**config.mk**
```make
export PLATFORM = ihp-sg13g2
export DESIGN_NAME = vga_timing_controller
export DESIGN_NICKNAME = d
export VERILOG_FILES = /design/src/rtl/vga_timing_controller.sv
export SDC_FILE = /design/constraint.sdc
export NUM_CORES = 1
export LEC_CHECK = 0
export ABC_AREA = 1
export BUFFER_PORTS_ARGS = -buffer_cell sg13g2_buf_4
export CAP_MARGIN = 0
export CORE_UTILIZATION = 45
export DETAILED_ROUTE_END_ITERATION = 7
export PLACE_DENSITY = 0.73
export RECOVER_POWER = 50
export SYNTH_ARGS = -nofsm -noshare
export SYNTH_HDL_FRONTEND = slang
export SYNTH_SLANG_ARGS = --single-unit
```
**constraint.sdc**
```tcl
create_clock -name CLOCK_25 -period 1.4 [get_ports CLOCK_25]
set_clock_uncertainty 0.15 [all_clocks]
set_input_delay 0 -clock CLOCK_25 [delete_from_list [all_inputs] [get_ports CLOCK_25]]
set_output_delay 0 -clock CLOCK_25 [all_outputs]
set_load 0.01 [all_outputs]
```
**src/rtl/vga_timing_controller.sv**
```systemverilog
// VGA raster timing: free-running h/v counters, 1-based pixel coordinates for the
// image generator, and registered RGB/sync/active/frame_tick outputs aligned to one clock.
module vga_timing_controller #(
    parameter int H_ACTIVE    = 640,
    parameter int H_FP        = 16,
    parameter int H_SYNC      = 96,
    parameter int H_BP        = 48,
    parameter int V_ACTIVE    = 480,
    parameter int V_FP        = 10,
    parameter int V_SYNC      = 2,
    parameter int V_BP        = 33,
    parameter bit SYNC_ACTIVE = 1'b0
) (
    input  logic        CLOCK_25,
    input  logic        RESET_N,
    input  logic [2:0]  color,
    output logic [11:0] x,
    output logic [11:0] y,
    output logic        VGA_R,
    output logic        VGA_G,
    output logic        VGA_B,
    output logic        VGA_HS,
    output logic        VGA_VS,
    output logic        active,
    output logic        frame_tick
);

    localparam logic [11:0] H_ACT    = 12'(H_ACTIVE);
    localparam logic [11:0] H_LAST   = 12'(H_ACTIVE + H_FP + H_SYNC + H_BP - 1);
    localparam logic [11:0] HS_START = 12'(H_ACTIVE + H_FP);
    localparam logic [11:0] HS_END   = 12'(H_ACTIVE + H_FP + H_SYNC);
    localparam logic [11:0] V_ACT    = 12'(V_ACTIVE);
    localparam logic [11:0] V_LAST   = 12'(V_ACTIVE + V_FP + V_SYNC + V_BP - 1);
    localparam logic [11:0] VS_START = 12'(V_ACTIVE + V_FP);
    localparam logic [11:0] VS_END   = 12'(V_ACTIVE + V_FP + V_SYNC);

    logic [11:0] h_cnt_q, h_cnt_d;
    logic [11:0] v_cnt_q, v_cnt_d;
    logic [2:0]  rgb_q, rgb_d;
    logic        active_q, active_d;
    logic        hs_q, hs_d;
    logic        vs_q, vs_d;
    logic        tick_q, tick_d;
    logic        vis;

    always_comb begin
        h_cnt_d = h_cnt_q + 12'd1;
        v_cnt_d = v_cnt_q;
        if (h_cnt_q == H_LAST) begin
            h_cnt_d = 12'd0;
            v_cnt_d = (v_cnt_q == V_LAST) ? 12'd0 : v_cnt_q + 12'd1;
        end

        vis = (h_cnt_q < H_ACT) && (v_cnt_q < V_ACT);
        x   = vis ? h_cnt_q + 12'd1 : 12'd0;
        y   = vis ? v_cnt_q + 12'd1 : 12'd0;

        // Colour is sampled in the same cycle x/y are presented, so it lines up with active.
        rgb_d    = vis ? color : 3'b000;
        active_d = vis;
        hs_d     = ((h_cnt_q >= HS_START) && (h_cnt_q < HS_END)) ? SYNC_ACTIVE : !SYNC_ACTIVE;
        vs_d     = ((v_cnt_q >= VS_START) && (v_cnt_q < VS_END)) ? SYNC_ACTIVE : !SYNC_ACTIVE;
        tick_d   = (h_cnt_q == H_ACT - 12'd1) && (v_cnt_q == V_ACT - 12'd1);
    end

    always_ff @(posedge CLOCK_25 or negedge RESET_N) begin
        if (!RESET_N) begin
            h_cnt_q  <= 12'd0;
            v_cnt_q  <= 12'd0;
            rgb_q    <= 3'b000;
            active_q <= 1'b0;
            hs_q     <= !SYNC_ACTIVE;
            vs_q     <= !SYNC_ACTIVE;
            tick_q   <= 1'b0;
        end else begin
            h_cnt_q  <= h_cnt_d;
            v_cnt_q  <= v_cnt_d;
            rgb_q    <= rgb_d;
            active_q <= active_d;
            hs_q     <= hs_d;
            vs_q     <= vs_d;
            tick_q   <= tick_d;
        end
    end

    assign {VGA_R, VGA_G, VGA_B} = rgb_q;
    assign active     = active_q;
    assign VGA_HS     = hs_q;
    assign VGA_VS     = vs_q;
    assign frame_tick = tick_q;

endmodule

```
### Word-level counts from Yosys, hierarchy flattened

Index checks and enable logic that the tools add are counted.

* logic and storage cells: 30
* register bits after elaboration: 31
* output and inout bits: 31
* input bits: 5

* mux-type cells: 7
* equality and inequality tests: 4
* magnitude comparators: 6
* $add $sub $neg: 2
* reductions and logical operators: 4

Operator list (count)
* $mux W12: 4
* $eq A12 B10 Y1 const B: 3
* $add A12 B1 Y12 const B: 2
* $lt A12 B10 Y1 const B: 2
* $lt A12 B9 Y1 const B: 2
* $eq A12 B9 Y1 const B: 1
* $ge A12 B10 Y1 const B: 1
* $ge A12 B9 Y1 const B: 1
* $logic_and A1 B1 Y1: 4
* $mux W3: 1
* $mux W1: 2

### Longest topological paths before layout

Gate-level depths: netlist of the first run.

* depth in word-level cells: 3
* depth in mapped cells: 8
* depth with buffers taken out: 8

### Worst setup path before layout of the first run

OpenSTA, ideal clock, no wires.

* path type: flip-flop to flip-flop
* start point: register h_cnt_q[0]
* end point: register v_cnt_q[8]
* arrival: 0.837 ns
* path slack: 0.296 ns
* setup time: 0.117 ns
* period minus slack after synthesis: 1.104 ns
* cell stages (with the launch flop): 8
* buffers on the path: 1
* data required time: 1.133 ns
* cell sequence: dfrbpq_1 > nand2_2 > nor2b_2 > nand3_1 > nor2_2 > buf_8 > nand3_1 > nand2_1

* word-level cells in the longest chain between the ends: 1

Ends and longest elaborated chain
* start: declaration: RTL line 37 `logic [11:0] h_cnt_q, h_cnt_d;`
* start signal: assignment: RTL line 76 `h_cnt_q <= h_cnt_d;`
* $eq A12 B10 Y1: RTL line 49 `if (h_cnt_q == H_LAST) begin`
* end signal: assignment: RTL line 77 `v_cnt_q <= v_cnt_d;`
* end: declaration: RTL line 38 `logic [11:0] v_cnt_q, v_cnt_d;`

Every way passes these cells.
A chain may end at the register's enable or synchronous reset.

### Worst setup path in the final report of the first run

* start point: register h_cnt_q[10]
* end point: output x[5]

* word-level cells in the longest chain between the ends: 3

Ends and longest elaborated chain
* $lt A12 B10 Y1: RTL line 54 `vis = (h_cnt_q < H_ACT) && (v_cnt_q < V_ACT);`
* $logic_and A1 B1 Y1: RTL line 54
* $mux W12: RTL line 55 `x = vis ? h_cnt_q + 12'd1 : 12'd0;`
* end: declaration: RTL line 17 `output logic [11:0] x,`

Every way passes these cells.

==> metrics.txt, run 1 <==
Setup Slack @ Placement 127 ps; clock latency on the worst-skew pair 220 ps; area of the multi-input gates 1320 µm²; Placed Area 3480 µm²; HP Class flop to flop; final wirelength 5.56 mm; register area share after synthesis 50.5%; I/O pins 36; final hold viol count 0; first-pass GRT wire length 8.52 mm; critical path data required time 1250 ps; register area 1530 µm²; crit end category primary output; TritonCTS Sinks 31; Nets 279; HPWL Detailed 4.06 mm; clock buffer depth 2; die area 13600 µm²; DRC 0; IO Port Bufs 30; crit share post-route 93.9%; Die Y 117 µm; initial antenna violation count 0; Worst Hold Launch h_cnt_q[11]; Warnings, synthesis 1; synthesized area 3010 µm²; site row count 21; vias per cell 5.33; number of global-route vias before repair 1453; total CTS buffers 9; CTS tree done; Mapped Cells 209; max-slew violation count 0; R2R depth 10; drt first pass iters 5; Critical Path Max Stage Delay 200 ps; Die Wd 117 µm; Routability Congestion 0.470; R2R Setup Slk 100 ps; Pwr per Cell Area 429 nW/µm²; worst hold path endpoint h_cnt_q[11]; Final Setup Violations 0; Placeable Area 6440 µm²; cell family with the largest share of critical-path delay simple AND/OR/NAND/NOR gates; WHS 131 ps; layout cell share with drive strength beyond 1 27.5%; Root Driver buf_4; routed via count 1454; design area 3870 µm²; Overflow after GRT 0; Final min period 1310 ps; synth top area cells dfrbpq_1, nand2_1, nor2_1; CP Cell Sequence nor2_2, nand4_1, nand3_1, buf_2, buf_4, nor2_1, buf_4; drt wl/cell 20.4 µm; cell mode on critical path buf_4; worst r2r src h_cnt_q[10]; Startpoint Class flop; Filler cells 363; critical path arrival 1160 ps; CP max FO 8; ANT cells 0; Area Overhead vs Synth 28.6%; initial core utilization 46.7%; commonest non-fill, non-tap cells in the layout nand2_1, buf_4, inv_1, dfrbpq_1, nor2_1; Max Cap Viol 0; antenna-violating nets left 0; peak supply drop 4.08 mV; final worst slack 86.0 ps; share of the synthesized area in the top cell type 50.5%; worst slew pin tran 264 ps; TAP cells 0; GRT Total Usage 5.62%; Max-slew headroom 89.5%; status complete, no violations; Yosys top cell by area dfrbpq_1; CTS H-tree depth 3; f_max 761 MHz; worst path bufs/invs 3; max-fanout violation count 0; Hold Path Cell Cnt 1; count of cell types in the netlist 25; RR Endpoint v_cnt_q[2]; syn_area_per_cell 14.4 µm²; initial DRC count 67; crit path kind flop to primary output; Seq cells post-synth 31; CP max-delay cell dfrbpq_2; largest net degree at the start of global routing 9; Clk pin slew, worst setup/hold paths 40 ps; LEAKAGE 180 nW; TNS Setup 0 ps
## state kept, by name, indices dropped and copies added (netlist names)
name / cells
h_cnt_q: 12
VGA_HS: 1
frame_tick: 1
active: 1
rgb_q: 3
VGA_VS: 1
v_cnt_q: 12
## power by group
part	switching (mW)	internal, mW	total [mW]
clock network	0.204	0.237	0.441
registers	0.000318	1.18	1.18
logic	0.0187	0.0166	0.0353
## routing by layer
layer,wire length (µm),vias up,global-route usage [%]
Metal1,-,792,-
Metal2,3010,633,14.2
Metal3,2420,29,8.99
Metal4,134,0,0
Metal5,0,-,0
## metrics by stage
stage / power (mW) / utilization [%] / std cells
CTS: 1.67 / 58.2 / 265
global route: 1.70 / 60.1 / 273
floorplan: 1.20 / - / 213
global placement: 1.22 / 54.0 / 246
detailed placement: 1.23 / 54.0 / 246
finish: 1.66 / 60.1 / 273
## cell usage after synthesis
cell	count
nand4_1	2
nor2_2	4
tielo	1
and3_1	2
nand2b_1	1
nor3_1	6
dfrbpq_1	31
a21oi_1	5
mux2_1	1
nor3_2	1
nor2_1	33
nor2b_1	12
nand2_1	38
nand2_2	4
nand3b_1	2
nand3_1	16
nor2b_2	1
buf_1	7
inv_1	27
inv_2	1
o21ai_1	3
xor2_1	2
nor4_1	1
xnor2_1	7
buf_8	1
## area by class of cell
cell class / count / area share (%)
clock buffers: 9 / 3.38
multi-input cells: 141 / 34.2
flip-flops and latches: 31 / 39.6
inverters: 28 / 3.99
clock inverters: 1 / 0.141
repair buffers: 58 / 17.7
tie cells: 5 / 0.938
## cell families (layout without fill, tap and decap cells)
| logic type | after synthesis | in the layout | share of synthesized area [%] |
|---|---|---|---|
| AO/OA/AOI/OAI | 8 | 8 | 2.41 |
| XOR/XNOR | 9 | 9 | 4.34 |
| buffers and inverters | 36 | 96 | 7.60 |
| flip-flops | 31 | 31 | 50.5 |
| multiplexers | 1 | 1 | 0.603 |
| other | 1 | 5 | 0.241 |
| AND/OR/NAND/NOR | 123 | 123 | 34.3 |
## timing repair
action                     CTS  global route
setup buffers                5             8
setup endpoints to repair   13            24
resized for setup            7            25
pin swaps                    3             6
hold endpoints to repair    10             0
hold buffers                 4             0
## worst max path at each step
stage	slack, ps	to	depth (start not counted)	from
floorplan	300	v_cnt_q[8]	7	h_cnt_q[0]
global placement	140	v_cnt_q[7]	7	h_cnt_q[0]
detailed placement	130	v_cnt_q[2]	7	h_cnt_q[0]
CTS	4	y[6]	8	h_cnt_q[10]
global route	-30	x[5]	7	h_cnt_q[8]
finish	90	x[5]	7	h_cnt_q[10]
(Power assumes the default switching activity.)
==> inputs of run 2 (changes only) <==
--- a/config.mk
+++ b/config.mk
@@ -5,7 +5,6 @@
 export SDC_FILE = /design/constraint.sdc
 export NUM_CORES = 1
 export LEC_CHECK = 0
-export ABC_AREA = 1
 export BUFFER_PORTS_ARGS = -buffer_cell sg13g2_buf_4
 export CAP_MARGIN = 0
 export CORE_UTILIZATION = 45
==> run 2 against run 1 <==
Via count down 9.6%. Design area is 2.3% lower. Synthesized cell count decreased by 15%. Core utilization down 1.0 points. Cell count is 11% lower. Setup slack improved by 11 ps. Synthesized area decreased by 0.97%. Sequential cell count stayed put. Wire length fell by 10%. Sequential power about the same. Combinational power down 1%. Largest power group unchanged. Highest routed layer unchanged.
==> metrics.txt, run 2 <==
status complete, no violations; crit share post-route 93.1%; die area 13500 µm²; final wirelength 4.99 mm; R2R Setup Slk 100 ps; Nets 250; antenna-violating nets left 0; Placed Area 3480 µm²; DRC 0; syn_area_per_cell 16.7 µm²; area of the multi-input gates 1270 µm²; drt wl/cell 20.5 µm; Critical Path Max Stage Delay 200 ps; TNS Setup 0 ps; synth top area cells dfrbpq_1, xnor2_1, nor2_1; worst slew pin tran 225 ps; Mapped Cells 178; largest net degree at the start of global routing 9; cell family with the largest share of critical-path delay simple AND/OR/NAND/NOR gates; Seq cells post-synth 31; first-pass GRT wire length 7.99 mm; count of cell types in the netlist 26; total CTS buffers 9; IO Port Bufs 30; max-fanout violation count 0; R2R depth 6; synthesized area 2980 µm²; max-slew violation count 0; critical path arrival 1150 ps; Metal3 Track Usage GR 7.91%; drt first pass iters 4; worst path bufs/invs 2; peak supply drop 3.54 mV; CP Cell Sequence buf_8, and4_2, nand4_1, xor2_1, nor2_1, buf_4; initial antenna violation count 0; worst hold path endpoint h_cnt_q[11]; Die Wd 116 µm; top post-synthesis cells by count dfrbpq_1, nor2_1, xnor2_1; TAP cells 0; vias per cell 5.39; critical path data required time 1250 ps; Routability Congestion 0.466; crit end category primary output; f_max 767 MHz; Largest regs h_cnt_q x12, v_cnt_q x12, rgb_q x3; RR Endpoint v_cnt_q[3]; register area share after synthesis 51.0%; Yosys top cell by area dfrbpq_1; layout cell share with drive strength beyond 1 18.4%; TritonCTS Sinks 31; Overflow after GRT 0; most crowded layer after global routing Metal2; commonest non-fill, non-tap cells in the layout buf_4, dfrbpq_1, buf_1, nor2_1, xnor2_1; CTS tree done; LEAKAGE 184 nW; commonest non-fill, non-tap cell in the layout buf_4; Root Driver buf_4; total power 1.65 mW; I/O pins 36; HP Class flop to flop; CP max-delay cell dfrbpq_2; GRT Total Usage 5.26%; RSZ-0062 raised after global routing yes; initial DRC count 92; site row count 21; Startpoint Class flop; Metal2 usage 13.9%; initial core utilization 46.5%; Hold Path Cell Cnt 1; worst r2r src h_cnt_q[5]; design area 3780 µm²; Final Setup Violations 0; number of global-route vias before repair 1381; Placeable Area 6400 µm²; Die Y 116 µm; grt Metal4 use 0%; Final min period 1300 ps; top_reg_cell synth dfrbpq_1; clock buffer depth 2; Area Overhead vs Synth 26.9%; Max-slew headroom 91.0%; share of the synthesized area in the top cell type 51.0%; HPWL Detailed 3.82 mm; register area 1520 µm²; crit path kind flop to primary output; routed via count 1315; Worst Hold Launch h_cnt_q[11]; worst setup path startpoint h_cnt_q[0]; Max Cap Viol 0; Pwr per Cell Area 438 nW/µm²; ANT cells 0; Filler cells 354; most frequent cell after synthesis dfrbpq_1; CTS H-tree depth 3; CP max FO 5; Clk pin slew, worst setup/hold paths 40 ps; Warnings, synthesis 1; clock latency on the worst-skew pair 210 ps; final hold viol count 0
==> run 2: changes by cell type in the layout (fill, tap and decap cells not counted), sizes merged, moves of 10 or more <==
| cell | previous run | this run |
|---|---|---|
| nand2 | 42 | 7 |
| nor2 | 37 | 21 |
| inv | 29 | 14 |
| xnor2 | 7 | 21 |
| buf | 56 | 66 |
==> run 2: cell type report <==
type                            instances  share of cell area, %
Sequential cell                        31                   40.2
Multi-Input combinational cell        119                   33.7
Timing Repair Buffer                   66                   19.7
Clock buffer                            9                   3.45
Inverter                               13                   1.87
Tie cell                                5                  0.960
Clock inverter                          1                  0.144
==> run 2: what timing repair did <==
action	4_1_cts	5_1_grt
gates resized for setup	3	10
endpoints found under the setup margin	19	23
pin swaps	3	3
setup buffers	5	6
hold endpoints to repair	12	0
hold buffers	4	0
==> run 2: worst max path at each step <==
stage,to,slack [ps],depth (start not counted)
4_1_cts,y[5],30,6
3_5_place_dp,v_cnt_q[3],70,6
3_3_place_gp,y[4],100,5
6_report,x[9],100,6
2_1_floorplan,v_cnt_q[3],80,5
5_1_grt,x[9],-8,6
==> run 2: power by group <==
part	internal (mW)	switching, mW	total, mW
Combinational	0.0159	0.0190	0.0349
Sequential	1.18	0.000524	1.18
Clock	0.237	0.199	0.436
==> run 2: cell families (layout without fill, tap and decap cells) <==
family | after synthesis | after routing | share of synthesized area [%]
flops | 31 | 31 | 51.0
compound gates | 10 | 10 | 3.16
buf+inv | 27 | 89 | 6.52
other cells | 1 | 5 | 0.244
xor+xnor | 27 | 27 | 13.2
simple gates | 82 | 82 | 25.9
==> run 2: metal layers <==
metal	wire, µm	up-vias	part of all wire (%)
Metal5	0	-	0
Metal1	-	744	-
Metal4	55	0	1.1
Metal3	2100	10	42
Metal2	2840	561	57
==> run 2: worst reg2reg max path, delay by kind of cell (launching register included) <==
kind	cells	stage delay, ps
compound gates	1	90
buf+inv	2	260
flops	1	210
simple gates	3	450
==> run 2: stage by stage <==
stage | utilization [%] | setup WS, ps | hold WS (ps) | cells
after floorplan | - | 76.9 | -66.1 | 182
after global placement | 54.4 | 98.0 | -0.413 | 220
after detailed placement | 54.4 | 69.4 | 2.03 | 220
after CTS | 58.3 | 34.3 | 150 | 239
after global routing | 59.1 | -8.13 | 162 | 244
final | 59.1 | 97.0 | 150 | 244
